## src/rtl/photodiode_scan_pkg.sv

```systemverilog
// photodiode_scan_pkg: shared state encoding and sizing helpers for the photodiode scan controller.
package photodiode_scan_pkg;

    typedef enum logic [1:0] {S_IDLE, S_SETTLE, S_FIRE, S_REPORT} scan_state_t;

    function automatic int slot_w(input int n);
        return (n > 1) ? $clog2(n) : 1;
    endfunction

    // All-ones timestamp doubles as the "no edge seen" marker.
    function automatic int delay_max(input int tbits);
        return (1 << tbits) - 1;
    endfunction

endpackage

```

## src/rtl/photodiode_scan_ctrl_pd_edge_timestamp.sv

```systemverilog
// pd_edge_timestamp: synchronizes one photodiode input and records the timestamp of its first
// rising edge inside the measurement window.
module pd_edge_timestamp
    import photodiode_scan_pkg::*;
#(
    parameter int TBITS = 12
) (
    input  logic             clk,
    input  logic             rst,
    input  logic             pd,
    input  logic             clear,
    input  logic             window_active,
    input  logic [TBITS-1:0] t,
    output logic [TBITS-1:0] delay,
    output logic             hit
);
    localparam logic [TBITS-1:0] DELAY_MAX = TBITS'(delay_max(TBITS));

    logic [2:0]       sync_q;
    logic [TBITS-1:0] delay_q;
    logic             hit_q;
    logic             take;

    assign take = window_active && sync_q[1] && !sync_q[2] && !hit_q;

    always_ff @(posedge clk) begin
        sync_q <= rst ? 3'b000 : {sync_q[1:0], pd};
        if (rst || clear) begin
            delay_q <= DELAY_MAX;
            hit_q   <= 1'b0;
        end else if (take) begin
            delay_q <= t;
            hit_q   <= 1'b1;
        end
    end

    // Pass an edge captured this cycle straight through so the last window cycle is not lost.
    assign hit   = hit_q || take;
    assign delay = take ? t : delay_q;

endmodule

```

## src/rtl/photodiode_scan_ctrl.sv

```systemverilog
// photodiode_scan_ctrl: fires emitters one at a time, timestamps first photodiode edges per slot,
// streams the per-slot delays and keeps a debounced per-emitter pressed bitmap.
module photodiode_scan_ctrl
    import photodiode_scan_pkg::*;
#(
    parameter int NPD    = 5,
    parameter int NEMIT  = 4,
    parameter int TBITS  = 12,
    parameter int SETTLE = 64,
    parameter int PULSE  = 2048,
    parameter int DEB    = 3,
    localparam int SW    = slot_w(NEMIT)
) (
    input  logic                 clk,
    input  logic                 rst,
    input  logic                 enable,
    input  logic [NPD-1:0]       pd,
    input  logic [TBITS-1:0]     thresh,
    output logic [NEMIT-1:0]     emitter,
    output logic                 m_valid,
    input  logic                 m_ready,
    output logic [SW-1:0]        m_slot,
    output logic [NPD*TBITS-1:0] m_delays,
    output logic [NPD-1:0]       m_hit,
    output logic [NEMIT-1:0]     pressed,
    output logic                 busy
);
    localparam int CW = (TBITS > $clog2(SETTLE + 1)) ? TBITS : $clog2(SETTLE + 1);
    localparam int DW = $clog2(DEB + 1);
    localparam logic [CW-1:0] SETTLE_LAST = CW'(SETTLE - 1);
    localparam logic [CW-1:0] T_LAST      = CW'((1 << TBITS) - 1);

    scan_state_t          state_q, state_d;
    logic [CW-1:0]        cnt_q, cnt_d;
    logic [SW-1:0]        slot_q, slot_d;
    logic [NPD*TBITS-1:0] delays;
    logic [NPD-1:0]       hits;
    logic [DW-1:0]        deb_q [NEMIT];
    logic                 fire_end;
    logic                 near;

    assign fire_end = state_q == S_FIRE && cnt_q == T_LAST;
    assign m_valid  = state_q == S_REPORT;
    assign busy     = state_q != S_IDLE;
    assign emitter  = (state_q == S_FIRE && int'(cnt_q) < PULSE) ? NEMIT'(1) << slot_q : '0;

    for (genvar i = 0; i < NPD; i++) begin : g_ch
        pd_edge_timestamp #(.TBITS(TBITS)) u_ch (
            .clk           (clk),
            .rst           (rst),
            .pd            (pd[i]),
            .clear         (state_q == S_SETTLE),
            .window_active (state_q == S_FIRE),
            .t             (cnt_q[TBITS-1:0]),
            .delay         (delays[i*TBITS +: TBITS]),
            .hit           (hits[i])
        );
    end

    always_comb begin
        near = 1'b0;
        for (int i = 0; i < NPD; i++)
            near = near | (hits[i] && delays[i*TBITS +: TBITS] < thresh);
    end

    // cnt counts settle cycles in SETTLE and is the timestamp t in FIRE.
    always_comb begin
        state_d = state_q;
        cnt_d   = cnt_q;
        slot_d  = slot_q;
        case (state_q)
            S_IDLE: begin
                state_d = enable ? S_SETTLE : S_IDLE;
                cnt_d   = '0;
            end
            S_SETTLE: begin
                state_d = (cnt_q == SETTLE_LAST) ? S_FIRE : S_SETTLE;
                cnt_d   = (cnt_q == SETTLE_LAST) ? '0 : cnt_q + 1'b1;
            end
            S_FIRE: begin
                state_d = fire_end ? S_REPORT : S_FIRE;
                cnt_d   = fire_end ? '0 : cnt_q + 1'b1;
            end
            S_REPORT: if (m_ready) begin
                state_d = enable ? S_SETTLE : S_IDLE;
                cnt_d   = '0;
                slot_d  = (slot_q == SW'(NEMIT - 1)) ? '0 : slot_q + 1'b1;
            end
            default: state_d = S_IDLE;
        endcase
    end

    always_ff @(posedge clk) begin
        if (rst) begin
            state_q <= S_IDLE;
            cnt_q   <= '0;
            slot_q  <= '0;
        end else begin
            state_q <= state_d;
            cnt_q   <= cnt_d;
            slot_q  <= slot_d;
        end
    end

    always_ff @(posedge clk) begin
        if (rst) begin
            m_slot   <= '0;
            m_delays <= '0;
            m_hit    <= '0;
            pressed  <= '0;
            for (int i = 0; i < NEMIT; i++) deb_q[i] <= '0;
        end else if (fire_end) begin
            m_slot   <= slot_q;
            m_delays <= delays;
            m_hit    <= hits;
            if (near != pressed[slot_q]) begin
                if (deb_q[slot_q] == DW'(DEB - 1)) begin
                    pressed[slot_q] <= ~pressed[slot_q];
                    deb_q[slot_q]   <= '0;
                end else begin
                    deb_q[slot_q] <= deb_q[slot_q] + 1'b1;
                end
            end else begin
                deb_q[slot_q] <= '0;
            end
        end
    end

endmodule

```

## config.mk

```make
export PLATFORM = ihp-sg13g2
export DESIGN_NAME = photodiode_scan_ctrl
export DESIGN_NICKNAME = d
export VERILOG_FILES = /design/src/rtl/photodiode_scan_pkg.sv /design/src/rtl/photodiode_scan_ctrl_pd_edge_timestamp.sv /design/src/rtl/photodiode_scan_ctrl.sv
export SDC_FILE = /design/constraint.sdc
export NUM_CORES = 1
export LEC_CHECK = 0
export BUFFER_PORTS_ARGS = -buffer_cell sg13g2_buf_2
export CORE_MARGIN = 18
export CORE_UTILIZATION = 46
export CTS_CLUSTER_DIAMETER = 50
export DETAILED_ROUTE_END_ITERATION = 7
export PLACE_DENSITY = 0.71
export SLEW_MARGIN = 20
export SYNTH_ARGS = -nofsm -noshare
export SYNTH_HDL_FRONTEND = slang
export SYNTH_SLANG_ARGS = --single-unit
```

## constraint.sdc

```tcl
create_clock -name clk -period 2.2 [get_ports clk]
set_input_delay 0.55 -clock clk [delete_from_list [all_inputs] [get_ports clk]]
set_output_delay 0.55 -clock clk [all_outputs]
set_load 0.02 [all_outputs]
```

### Yosys cells after proc, flatten, opt, wreduce, memory -nomap -nowiden

Memories as Yosys holds them, arrays and structs flattened. A register that Yosys moved wholly into a read port is not among the register bits.
Cells that the tools add are included.

* register bits after elaboration: 167
* RAM bits: 8
* input port bits: 21
* output and inout bits: 77
* memories: 1

Memories
* deb_q: depth 4, bits a word 2, rd ports 1, clocked after Yosys merged registers in 1, write ports 4, line photodiode_scan_ctrl.sv:38 `logic [DW-1:0] deb_q [NEMIT];`

* add/sub/neg operators: 3
* magnitude comparators: 8
* equality and inequality tests: 9
* shifts and indexed selects: 1
* multiplexer cells: 44
* bitwise logic cells: 7
* reductions and logical operators: 44

Operator list (count)
* $mux 12: 8
* $lt 12x12->1: 5
* $pmux 12 s4: 1
* $logic_and 1x1->1: 23
* $mux 1: 21
* $mux 2: 9
* $add 12x1->12 const B: 1
* $eq 12x12->1 const B: 1
* $eq 12x6->1 const B: 1
* $lt 12x12->1 const B: 1
* $logic_not 1->1: 10
* $eq 2x2->1 const B: 4
* $pmux 2 s4: 1
* $logic_or 1x1->1: 6
* $or 1x1->1: 6
* $add 2x1->2 const B: 2
* $bwmux 4: 1
* $mux 4: 1
* $shl 1x2->4 const A: 1
* $lt 2x3->1 const B: 1
* $reduce_and 3->1: 1
* $bmux 1 s2: 1
* $demux 1 s2: 1
* $eq 2x1->1 const B: 1
* other kinds (8): 8

### Longest topological paths before layout

Gate-level depths: netlist of run 1.

* depth in word-level cells: 20
* mapped depth: 17

### Modules after synthesis

From an unflattened synthesis of run 1, not the netlist that was laid out.

* cells, all modules: 1120
* area, all modules: 17229.2 um^2

By module, submodules not included
* photodiode_scan_ctrl: times used 1, cells each 715, area each 10243.8 um^2
* pd_edge_timestamp: times used 5, cells each 81, area each 1397.1 um^2

### Worst setup path before layout of run 1

OpenSTA, ideal clock, no wires.

* path type: input port to flip-flop
* from: in thresh[1]
* to: mem deb_q[0][0] (netlist bit)
* arrival time: 1.972 ns
* data required time: 2.083 ns
* setup slack: 0.110 ns
* cell stages on the path: 13
* cell sequence: buf_1 nor2b_1 o21ai_1 a21o_1 and3_1 nor3_1 o21ai_1 a221oi_1 nor3_1 or4_1 buf_4 xnor2_1 a21o_1

RTL lines
* start: declaration: line photodiode_scan_ctrl.sv:18 `input logic [TBITS-1:0] thresh,`
* end: declaration: line photodiode_scan_ctrl.sv:38

==> out/qor.json, run 1 <==
{
  "outcome": {
    "run_status": "finished with violations",
    "violations": "max-fanout violations, negative setup slack"
  },
  "sta": {
    "period_share": 1.010,
    "whs_ns": 0.2543,
    "clock-skew-final_ns": 0.005956,
    "timing.slew.headroom": 0.8414,
    "fin_crit_ns": 2.221,
    "final_critical_path_setup_slack_ns": -0.02145,
    "setup_viol": 6,
    "final_hold_viol_count": 0,
    "max_freq_ghz": 0.4502,
    "fanout_violations": 1,
    "slew_viol_final": 0,
    "rsz0062_at_grt": "true",
    "tightestPinTransition_ns": 0.3977
  },
  "detailed_routing": {
    "detail_route.wl_per_cell_um": 24.20,
    "routed-via-count": 8332,
    "wirelength_um": 36550,
    "detail_route.drc_violations": 0,
    "postRouteAntennaNets": 0,
    "dr.first_iter.drc_count": 424,
    "detail_route.vias_per_cell": 5.518,
    "detail_route.first_pass.iterations": 5
  },
  "critical_path": {
    "cell_with_the_largest_stage_delay_on_the_worst_path": "sg13g2_or4_1",
    "timing.critical_path.slowest_cell_delay_ns": 0.29,
    "regToRegSetupSlack_ns": -0.02,
    "timing.rr.start": "state_q[0]$_SDFFE_PP0P_",
    "crit_chain": "nand2b_1 -> buf_4 -> buf_4 -> nor4_2 -> buf_8 -> mux2_1 -> xnor2_1 -> nor3_2 -> nand3_1 -> o21ai_1 -> nand3_1 -> or4_1 -> buf_4 -> mux2_2 -> o21ai_1",
    "worstPathMaxFanout": 6,
    "critPathLaunchType": "register",
    "worst_ep_arrival_time_ns": 2.46,
    "r2r-end": "deb_q[3][1]$_DFFE_PP_",
    "required_ns": 2.44,
    "r2r_cells": 15,
    "timing_worst_setup_path_type": "register to register",
    "critical_path.endpoint_type": "register",
    "worst_path_most_repeated_cell": "sg13g2_buf_4"
  },
  "floorplan": {
    "chipWidth_um": 228.5,
    "die_span_in_y_um": 228.5,
    "start_util": 0.4698,
    "pin_count": 98,
    "tapcells_inserted": 0,
    "placeableCoreArea_um2": 36290,
    "dieArea_um2": 52220,
    "core.rowCount": 50
  },
  "synthesis": {
    "post_synth_and_or_nand_nor_area_fraction": 0.2594,
    "post_synth_instance_area_um2": 17050,
    "post_synth_num_cell_types": 34,
    "synth.avg_cell_area_um2": 16.05,
    "mux_contribution_to_synthesized_area": 0.05949,
    "synth_seq_cells": 177,
    "synth_xor_xnor_area_share": 0.02299,
    "synth-compound-area-share": 0.08757,
    "yosys_warnings": 1,
    "yosysSeqAreaShare": 0.5086,
    "largest_family_of_logic_cells_by_synthesized_area": "simple AND/OR/NAND/NOR gates",
    "synthCells": 1062,
    "prevailing_post_synth_register_cell": "sg13g2_dfrbpq_1"
  },
  "layout": {
    "register_area_um2": 8671,
    "final.fill_count": 1944,
    "post_route_cells_drive_above_1_share": 0.1325,
    "finish.instance_area_um2": 21720,
    "nNetsFinal": 1518,
    "finalNonFillerCells": 1510,
    "n_antenna_cell": 0,
    "fin_util": 0.5986,
    "multiInputGateArea_um2": 7328,
    "flow.area_growth_from_synthesis_pct": 27.41
  },
  "global_routing": {
    "number_of_antenna_violations_at_the_first_check_in_global_routing": 0,
    "first_global_vias": 8591,
    "grt_max_degree": 17,
    "grt-ovfl-total": 0,
    "grt.total_usage": 0.09361,
    "grt_first_pass_wirelength_um": 56510
  },
  "placed_design": {
    "place.detailed.instances": 1437,
    "port-buffer-count": 97,
    "gpl.final_weighted_congestion": 0.4956,
    "post_detailed_placement_half_perimeter_wirelength_um": 28950,
    "postPlaceCellArea_um2": 20050
  },
  "cts": {
    "clockBufferDepth": 3,
    "insertion_delay_to_the_later_sink_of_the_worst_skew_pair_ns": 0.38,
    "cts_tree": "done",
    "cts_max_level": 5,
    "cts.root.buffer_cell": "sg13g2_buf_8",
    "clk_pin_slew_ns": 0.03,
    "numClockSinks": 177,
    "cts_made_buffers": 49
  },
  "hold_path": {
    "worstHoldStart": "g_ch[4].u_ch.sync_q[0]$_SDFF_PP0_",
    "worst_hold_path_type": "register to register",
    "hold_path_cells": 1,
    "worst_hold_path.endpoint": "g_ch[4].u_ch.sync_q[1]$_SDFF_PP0_"
  },
  "power": {
    "total_leakage_power_nw": 1034,
    "power_w": 0.007672,
    "power_per_cell_area_nw_per_um2": 353.2,
    "ir_worst_vdd_mv": 7.436
  },
  "job": {
    "max_cap_violations": 0
  }
}
state kept, by name (all words and copies together) (netlist names), named ones only:
register / cells
m_slot: 2
m_hit: 5
cnt_q: 12
m_delays: 60
slot_q: 2
pressed: 4
g_ch.u_ch.delay_q: 60
deb_q: 8
g_ch.u_ch.hit_q: 5
g_ch.u_ch.sync_q: 15
state_q: 2
cell usage after synthesis (12+ instances only):
cell / number / area (µm²)
sg13g2_o21ai_1: 51 / 462.7
sg13g2_mux2_1: 43 / 780.2
sg13g2_a22oi_1: 12 / 130.2
sg13g2_nand3_1: 15 / 136.1
sg13g2_nor3_1: 66 / 598.8
sg13g2_nand2b_1: 20 / 181.4
sg13g2_buf_1: 60 / 435.5
sg13g2_nor2b_1: 34 / 308.4
sg13g2_and2_1: 20 / 181.4
sg13g2_or2_1: 47 / 426.4
sg13g2_inv_1: 42 / 228.6
sg13g2_xnor2_1: 22 / 319.3
sg13g2_nand4_1: 12 / 130.6
sg13g2_nor2_1: 200 / 1452
sg13g2_dfrbpq_1: 177 / 8671
sg13g2_nand2_1: 87 / 631.4
sg13g2_a21oi_1: 61 / 553.4
sg13g2_buf_2: 12 / 108.9
sg13g2_a221oi_1: 14 / 203.2
repair_timing:
item	CTS	global route
setup endpoints to repair	4	12
resized for setup	3	1
pin swaps	6	6
hold buffers	0	0
setup buffers	8	1
metrics by stage:
stage          worst slack (ns)  TNS (ns)
2_1_floorplan            0.1105         0
3_3_place_gp          -0.009204  -0.03494
3_5_place_dp           -0.06342   -0.2943
4_1_cts                -0.04339   -0.2399
5_1_grt                 -0.1623    -1.717
6_report               -0.02145  -0.05972
metal layers:
| metal | track usage | vias up | wire [µm] |
|---|---|---|---|
| Metal1 | - | 4374 | - |
| Metal4 | 0.0005879 | 2 | 1290 |
| Metal3 | 0.1560 | 224 | 16510 |
| Metal2 | 0.2247 | 3732 | 18720 |
| Metal5 | 0 | - | 20 |
report_power, final:
group / internal, W / switching, W
logic: 0.0000574 / 0.000140
clock network: 0.00218 / 0.00108
registers: 0.00421 / 0.00000557
cell families after synthesis:
logic type / Yosys count
buffers and inverters: 128
and+or+nand+nor: 528
xor gates and xnor gates: 27
AOI/OAI and AO/OA: 149
DFF: 177
other: 1
muxes: 52
placed cells by master, fill, tap and decap left out, drive strengths merged:
| cell | Yosys | routed |
|---|---|---|
| a221oi | 14 | 14 |
| nor2b | 34 | 34 |
| tiehi | 1 | 177 |
| a21o | 9 | 9 |
| mux2 | 49 | 49 |
| nand2b | 20 | 20 |
| nor2 | 201 | 201 |
| and2 | 20 | 20 |
| or4 | 2 | 2 |
| nand3b | 9 | 9 |
| nand4 | 12 | 12 |
| nor3 | 68 | 68 |
| nand3 | 15 | 15 |
| inv | 42 | 57 |
| xnor2 | 22 | 22 |
| dfrbpq | 177 | 177 |
| or2 | 47 | 47 |
| buf | 86 | 343 |
| xor2 | 5 | 5 |
| nor4 | 11 | 11 |
| a22oi | 12 | 12 |
| nand2 | 87 | 87 |
| o21ai | 51 | 51 |
| mux4 | 3 | 3 |
| a21oi | 63 | 63 |
| and3 | 2 | 2 |
critical path: cells and delay by family, from the launching register on:
family	cells	cell delay, ns
flops	1	0.17
xor+xnor	1	0.11
simple gates	6	0.84
compound gates	2	0.19
buf+inv	4	0.42
mux	2	0.34
cell type report:
type                    instances  area share
clock inverters                15    0.003759
inverters                      42     0.01053
repair buffers                294      0.1207
tie cells                     177     0.05914
multi-input cells             756      0.3374
clock buffers                  49     0.06925
flip-flops and latches        177      0.3992
how the worst max path moves through the flow:
stage	from	endpoint	slack, ns	depth (start not counted)
finish	state_q[0]$_SDFFE_PP0P_	deb_q[3][1]$_DFFE_PP_	-0.02	15
detailed placement	thresh[1]	deb_q[3][0]$_DFFE_PP_	-0.06	13
CTS	state_q[0]$_SDFFE_PP0P_	deb_q[3][1]$_DFFE_PP_	-0.04	16
global route	state_q[0]$_SDFFE_PP0P_	deb_q[2][1]$_SDFFCE_PN0P_	-0.16	17
floorplan	thresh[1]	deb_q[0][0]$_SDFFCE_PN0P_	0.11	13
global placement	thresh[1]	deb_q[3][0]$_DFFE_PP_	-0.009	13
No activity file was read; power rests on OpenSTA's default activity.
==> run 2, diff against run 1 <==
GPL_TIMING_DRIVEN = 0   (was default)
PLACE_DENSITY = 0.62   (was 0.71)
clock period = 2.5 ns   (was 2.2 ns; I/O delays follow)
==> out/qor.json, run 2 (synthesis gave the netlist of run 1 again) <==
{
  "outcome": {
    "run_status": "finished with violations",
    "violations": "max-fanout violations"
  },
  "cts": {
    "insertion_delay_to_the_later_sink_of_the_worst_skew_pair_ns": 0.38,
    "numClockSinks": 177,
    "cts.root.buffer_cell": "sg13g2_buf_8",
    "clk_pin_slew_ns": 0.03,
    "cts_max_level": 5,
    "cts_made_buffers": 49,
    "clockBufferDepth": 3,
    "cts_tree": "done"
  },
  "detailed_routing": {
    "detail_route.first_pass.iterations": 5,
    "detail_route.drc_violations": 0,
    "dr.first_iter.drc_count": 446,
    "wirelength_um": 42150,
    "postRouteAntennaNets": 0,
    "routed-via-count": 8519,
    "detail_route.vias_per_cell": 5.642,
    "detail_route.wl_per_cell_um": 27.91
  },
  "placed_design": {
    "post_detailed_placement_half_perimeter_wirelength_um": 33010,
    "port-buffer-count": 87,
    "gpl.final_weighted_congestion": 0.4937,
    "preCtsSetupSlack_ns": -0.6640,
    "postPlaceCellArea_um2": 19560
  },
  "layout": {
    "flow.area_growth_from_synthesis_pct": 29.84,
    "nNetsFinal": 1518,
    "n_antenna_cell": 0,
    "post_route_cells_drive_above_1_share": 0.1530,
    "finish.instance_area_um2": 22140,
    "reg.largest.list": "g_ch.u_ch.delay_q (60), m_delays (60), g_ch.u_ch.sync_q (15)",
    "final_cell_mix": "sg13g2_nor2_1 (199), sg13g2_tiehi (177), sg13g2_dfrbpq_1 (171), sg13g2_buf_1 (154), sg13g2_buf_2 (108)",
    "layout_commonest_cell": "sg13g2_nor2_1"
  },
  "power": {
    "pwr-share-seq": 0.548,
    "ir_worst_vdd_mv": 7.306,
    "total_leakage_power_nw": 1025,
    "clk_network_pwr_share": 0.423,
    "combinationalPowerShare": 0.029,
    "power_per_cell_area_nw_per_um2": 306.1,
    "power.share.switching": 0.1616,
    "net-switching-power_w": 0.001095,
    "cellInternalPower_w": 0.005680
  },
  "sta": {
    "final_critical_path_setup_slack_ns": 0.1240,
    "rsz0062_at_grt": "true",
    "clock-skew-final_ns": 0.007363,
    "timing.slew.headroom": 0.8462,
    "fanout_violations": 1,
    "tightestPinTransition_ns": 0.3856,
    "fin_crit_ns": 2.376,
    "slew_viol_final": 0,
    "period_share": 0.9504,
    "max_freq_ghz": 0.4209,
    "final_hold_viol_count": 0,
    "setup_viol": 0
  },
  "floorplan": {
    "pin_count": 98,
    "placeableCoreArea_um2": 36290,
    "dieArea_um2": 52220,
    "die_span_in_y_um": 228.5,
    "start_util": 0.4698,
    "chipWidth_um": 228.5,
    "core.rowCount": 50,
    "tapcells_inserted": 0
  },
  "critical_path": {
    "worstPathMaxFanout": 5,
    "critPathLaunchType": "register",
    "critical_path.endpoint_type": "register",
    "timing_worst_setup_path_type": "register to register",
    "worst_ep_arrival_time_ns": 2.63,
    "required_ns": 2.76
  },
  "global_routing": {
    "grt_max_degree": 17,
    "grt.total_usage": 0.1076,
    "grt_first_pass_wirelength_um": 62610,
    "first_global_vias": 8580,
    "grt-ovfl-total": 0,
    "number_of_antenna_violations_at_the_first_check_in_global_routing": 0
  },
  "hold_path": {
    "worst_hold_path_type": "register to register"
  },
  "job": {
    "max_cap_violations": 0
  }
}
-- run 2: changes by cell type in the layout (fill, tap and decap cells not counted), moves of 3 or more --
cell / before / now
sg13g2_dfrbpq_2: 0 / 6
sg13g2_buf_8: 44 / 52
sg13g2_buf_1: 160 / 154
sg13g2_mux2_2: 7 / 15
sg13g2_buf_16: 17 / 23
sg13g2_buf_4: 9 / 6
sg13g2_dfrbpq_1: 177 / 171
sg13g2_buf_2: 113 / 108
sg13g2_mux2_1: 42 / 34
sg13g2_a21oi_1: 60 / 56
sg13g2_a21oi_2: 3 / 7
-- run 2: through the flow --
stage                     hold slack, ns  power [W]  std cells  setup TNS (ns)    util
after global routing              0.2641   0.006947       1510         -0.1435  0.6100
after floorplan                   0.2464   0.003858       1238               0       -
after global placement            0.2478   0.003909       1325          -1.871  0.5268
after detailed placement          0.2483   0.003924       1387          -18.23  0.5392
after CTS                         0.2565   0.006789       1496               0  0.6024
final                             0.2557   0.006776       1510               0  0.6100
-- run 2: critical path, stage by stage, from the launching register on --
cell and delay, ns:
sg13g2_dfrbpq_2 0.19, sg13g2_nand2b_1 0.11, sg13g2_buf_8 0.11, sg13g2_buf_16 0.08
sg13g2_buf_1 0.09, sg13g2_nor4_1 0.20, sg13g2_or4_1 0.16, sg13g2_nand4_1 0.12
sg13g2_nand4_1 0.09, sg13g2_a21oi_1 0.08, sg13g2_o21ai_1 0.18, sg13g2_a221oi_1 0.15
sg13g2_or4_1 0.26, sg13g2_buf_8 0.11, sg13g2_xnor2_1 0.16, sg13g2_a21o_1 0.15
-- run 2: final timing paths --
| kind | cells past startpoint | slack [ns] | start | to |
|---|---|---|---|---|
| worst max-delay path | 15 | 0.12 | state_q[0]$_SDFFE_PP0P_ | deb_q[1][0]$_SDFFCE_PN0P_ |
| worst min-delay path | 1 | 0.26 | g_ch[2].u_ch.sync_q[0]$_SDFF_PP0_ | g_ch[2].u_ch.sync_q[1]$_SDFF_PP0_ |
| worst max register to register | 15 | 0.12 | state_q[0]$_SDFFE_PP0P_ | deb_q[1][0]$_SDFFCE_PN0P_ |
| worst min register to register | 1 | 0.26 | g_ch[2].u_ch.sync_q[0]$_SDFF_PP0_ | g_ch[2].u_ch.sync_q[1]$_SDFF_PP0_ |
-- run 2: what timing repair did --
action / CTS / global route
hold buffers: 0 / 0
setup endpoints to repair: 65 / 41
setup buffers: 46 / 21
pin swaps: 19 / 29
resized for setup: 60 / 39
gates cloned: 0 / 0
-- run 2: power by group through the flow --
stage / registers, W / clock network (W) / logic [W]
2_1_floorplan: 0.00374 / 0 / 0.000118
3_3_place_gp: 0.00374 / 0 / 0.000168
3_5_place_dp: 0.00374 / 0 / 0.000183
4_1_cts: 0.00371 / 0.00290 / 0.000184
5_1_grt: 0.00371 / 0.00302 / 0.000218
6_report: 0.00371 / 0.00287 / 0.000197
-- run 2: layer usage --
layer	track usage	up-vias	wire, µm	share of wire
Metal5	0	-	9	0.00021
Metal4	0.002520	2	1585	0.038
Metal3	0.1802	261	19550	0.46
Metal2	0.2555	3874	21000	0.50
Metal1	-	4382	-	-
-- run 2: cell type report --
cell class / instances / area (µm²)
Timing Repair Buffer: 212 / 1989
Clock buffer: 49 / 1504
Multi-Input combinational cell: 756 / 7405
Sequential cell: 177 / 8682
Clock inverter: 15 / 81.65
Tie cell: 177 / 1285
Fill cell: 1920 / 14150
Buffer: 82 / 961.6
Inverter: 42 / 228.6
==> run 3, diff against run 2 <==
CELL_PAD_IN_SITES_DETAIL_PLACEMENT = 0   (was default)
CELL_PAD_IN_SITES_GLOBAL_PLACEMENT = 2   (was default)
CORE_UTILIZATION = 40   (was 46)
PLACE_DENSITY = 0.79   (was 0.62)
==> out/qor.json, run 3 (synthesis gave the netlist of run 1 again) <==
{
  "outcome": {
    "run_status": "finished with violations",
    "violations": "max-fanout violations"
  },
  "floorplan": {
    "pin_count": 98,
    "die_span_in_y_um": 242.4,
    "chipWidth_um": 242.4,
    "placeableCoreArea_um2": 42030,
    "start_util": 0.4056,
    "tapcells_inserted": 0,
    "core.rowCount": 54,
    "dieArea_um2": 58780
  },
  "sta": {
    "slew_viol_final": 0,
    "setup_viol": 0,
    "final_hold_viol_count": 0,
    "tightestPinTransition_ns": 0.3628,
    "timing.slew.headroom": 0.8553,
    "max_freq_ghz": 0.4137,
    "fin_crit_ns": 2.417,
    "period_share": 0.9668,
    "fanout_violations": 1,
    "rsz0062_at_grt": "true",
    "clock-skew-final_ns": 0.007917
  },
  "placed_design": {
    "gpl.final_weighted_congestion": 0.4867,
    "postPlaceCellArea_um2": 19560,
    "port-buffer-count": 87,
    "post_detailed_placement_half_perimeter_wirelength_um": 34820
  },
  "power": {
    "total_leakage_power_nw": 1377,
    "power_w": 0.006811,
    "power_per_cell_area_nw_per_um2": 310.5,
    "ir_worst_vdd_mv": 9.186
  },
  "layout": {
    "post_route_cells_drive_above_1_share": 0.1531,
    "nNetsFinal": 1491,
    "finish.instance_area_um2": 21930,
    "final_cell_mix": "sg13g2_nor2_1 (200), sg13g2_tiehi (177), sg13g2_dfrbpq_1 (176), sg13g2_buf_1 (124), sg13g2_buf_2 (111)",
    "final.fill_count": 2464,
    "layout_commonest_cell": "sg13g2_nor2_1",
    "reg.largest.list": "g_ch.u_ch.delay_q (60), m_delays (60), g_ch.u_ch.sync_q (15)",
    "fin_util": 0.5218,
    "flow.area_growth_from_synthesis_pct": 28.66,
    "n_antenna_cell": 0
  },
  "global_routing": {
    "number_of_antenna_violations_at_the_first_check_in_global_routing": 0,
    "first_global_vias": 8645,
    "grt_first_pass_wirelength_um": 64860,
    "grt_max_degree": 17,
    "grt.total_usage": 0.1005,
    "grt-ovfl-total": 0
  },
  "detailed_routing": {
    "detail_route.wl_per_cell_um": 29.89,
    "top_layer_used": "Metal5",
    "metal2Wirelength_um": 22040,
    "dr.first_iter.drc_count": 540,
    "metal3RoutedLength_um": 21080,
    "detail_route.drc_violations": 0,
    "detail_route.first_pass.iterations": 4,
    "dr_wl_metal4_um": 1188,
    "routed-via-count": 8345,
    "postRouteAntennaNets": 0,
    "detail_route.vias_per_cell": 5.627,
    "wirelength_um": 44330
  },
  "hold_path": {
    "worst_hold_path_type": "register to register"
  },
  "critical_path": {
    "worst_ep_arrival_time_ns": 2.68,
    "critical_path.endpoint_type": "register",
    "worstPathMaxFanout": 8,
    "timing_worst_setup_path_type": "register to register",
    "required_ns": 2.76,
    "critPathLaunchType": "register"
  },
  "cts": {
    "clockBufferDepth": 3,
    "clk_pin_slew_ns": 0.03,
    "cts_max_level": 5,
    "cts_tree": "done",
    "cts_made_buffers": 49,
    "numClockSinks": 177,
    "insertion_delay_to_the_later_sink_of_the_worst_skew_pair_ns": 0.38,
    "cts.root.buffer_cell": "sg13g2_buf_8"
  },
  "job": {
    "max_cap_violations": 0
  }
}
## run 3: metal layers
metal,global-route usage,up-vias
Metal1,-,4321
Metal2,0.2358,3866
Metal3,0.1703,156
Metal4,0.002535,2
Metal5,0,-
## run 3: metrics by stage
| stage | setup WS, ns | hold slack, ns | instances | setup TNS (ns) |
|---|---|---|---|---|
| after floorplan | 0.3355 | 0.2464 | 1238 | 0 |
| after global placement | -0.3315 | 0.2475 | 1325 | -3.117 |
| after detailed placement | -0.6978 | 0.2478 | 1387 | -20.95 |
| after CTS | 0.005326 | 0.2556 | 1464 | 0 |
| after global routing | -0.04896 | 0.2662 | 1483 | -0.2793 |
| final | 0.08307 | 0.2531 | 1483 | 0 |
## run 3: path summary, 6_finish.rpt
kind | from | end | slack, ns | depth (start not counted)
max | state_q[0]$_SDFFE_PP0P_ | deb_q[1][0]$_SDFFCE_PN0P_ | 0.08 | 17
min | g_ch[3].u_ch.sync_q[0]$_SDFF_PP0_ | g_ch[3].u_ch.sync_q[1]$_SDFF_PP0_ | 0.25 | 1
min reg2reg | g_ch[3].u_ch.sync_q[0]$_SDFF_PP0_ | g_ch[3].u_ch.sync_q[1]$_SDFF_PP0_ | 0.25 | 1
max reg2reg | state_q[0]$_SDFFE_PP0P_ | deb_q[1][0]$_SDFFCE_PN0P_ | 0.08 | 17
## run 3: timing repair
item,CTS,global route
setup buffers,14,20
endpoints found under the setup margin,77,57
resized for setup,61,24
hold buffers,0,0
pin swaps,19,16
## run 3: final cells by class
| cell class | instances | area, µm² | share of cell area |
|---|---|---|---|
| clock buffers | 49 | 1504 | 0.06857 |
| multi-input cells | 756 | 7399 | 0.3373 |
| repair buffers | 183 | 1829 | 0.08338 |
| tie cells | 177 | 1285 | 0.05857 |
| clock inverters | 15 | 81.65 | 0.003722 |
| plain buffers | 84 | 934.4 | 0.04260 |
| flip-flops and latches | 177 | 8673 | 0.3954 |
| inverters | 42 | 228.6 | 0.01042 |
## run 3: power breakdown
group | internal [W] | switching, W
registers | 0.00371 | 0.00000345
logic | 0.0000514 | 0.000142
clock network | 0.00192 | 0.000987
total | 0.00568 | 0.00113
## run 3: critical path: stages, from the launching register on
cell and delay (ns):
sg13g2_dfrbpq_2 0.19, sg13g2_buf_8 0.08, sg13g2_nand2b_1 0.10, sg13g2_buf_8 0.11
sg13g2_buf_16 0.08, sg13g2_buf_16 0.07, sg13g2_nor4_1 0.21, sg13g2_or4_1 0.17
sg13g2_nand4_1 0.12, sg13g2_nand4_1 0.09, sg13g2_a21oi_1 0.08, sg13g2_o21ai_1 0.21
sg13g2_a221oi_1 0.17, sg13g2_or4_1 0.21, sg13g2_buf_4 0.10, sg13g2_xnor2_1 0.11
sg13g2_buf_2 0.09, sg13g2_a21o_1 0.11
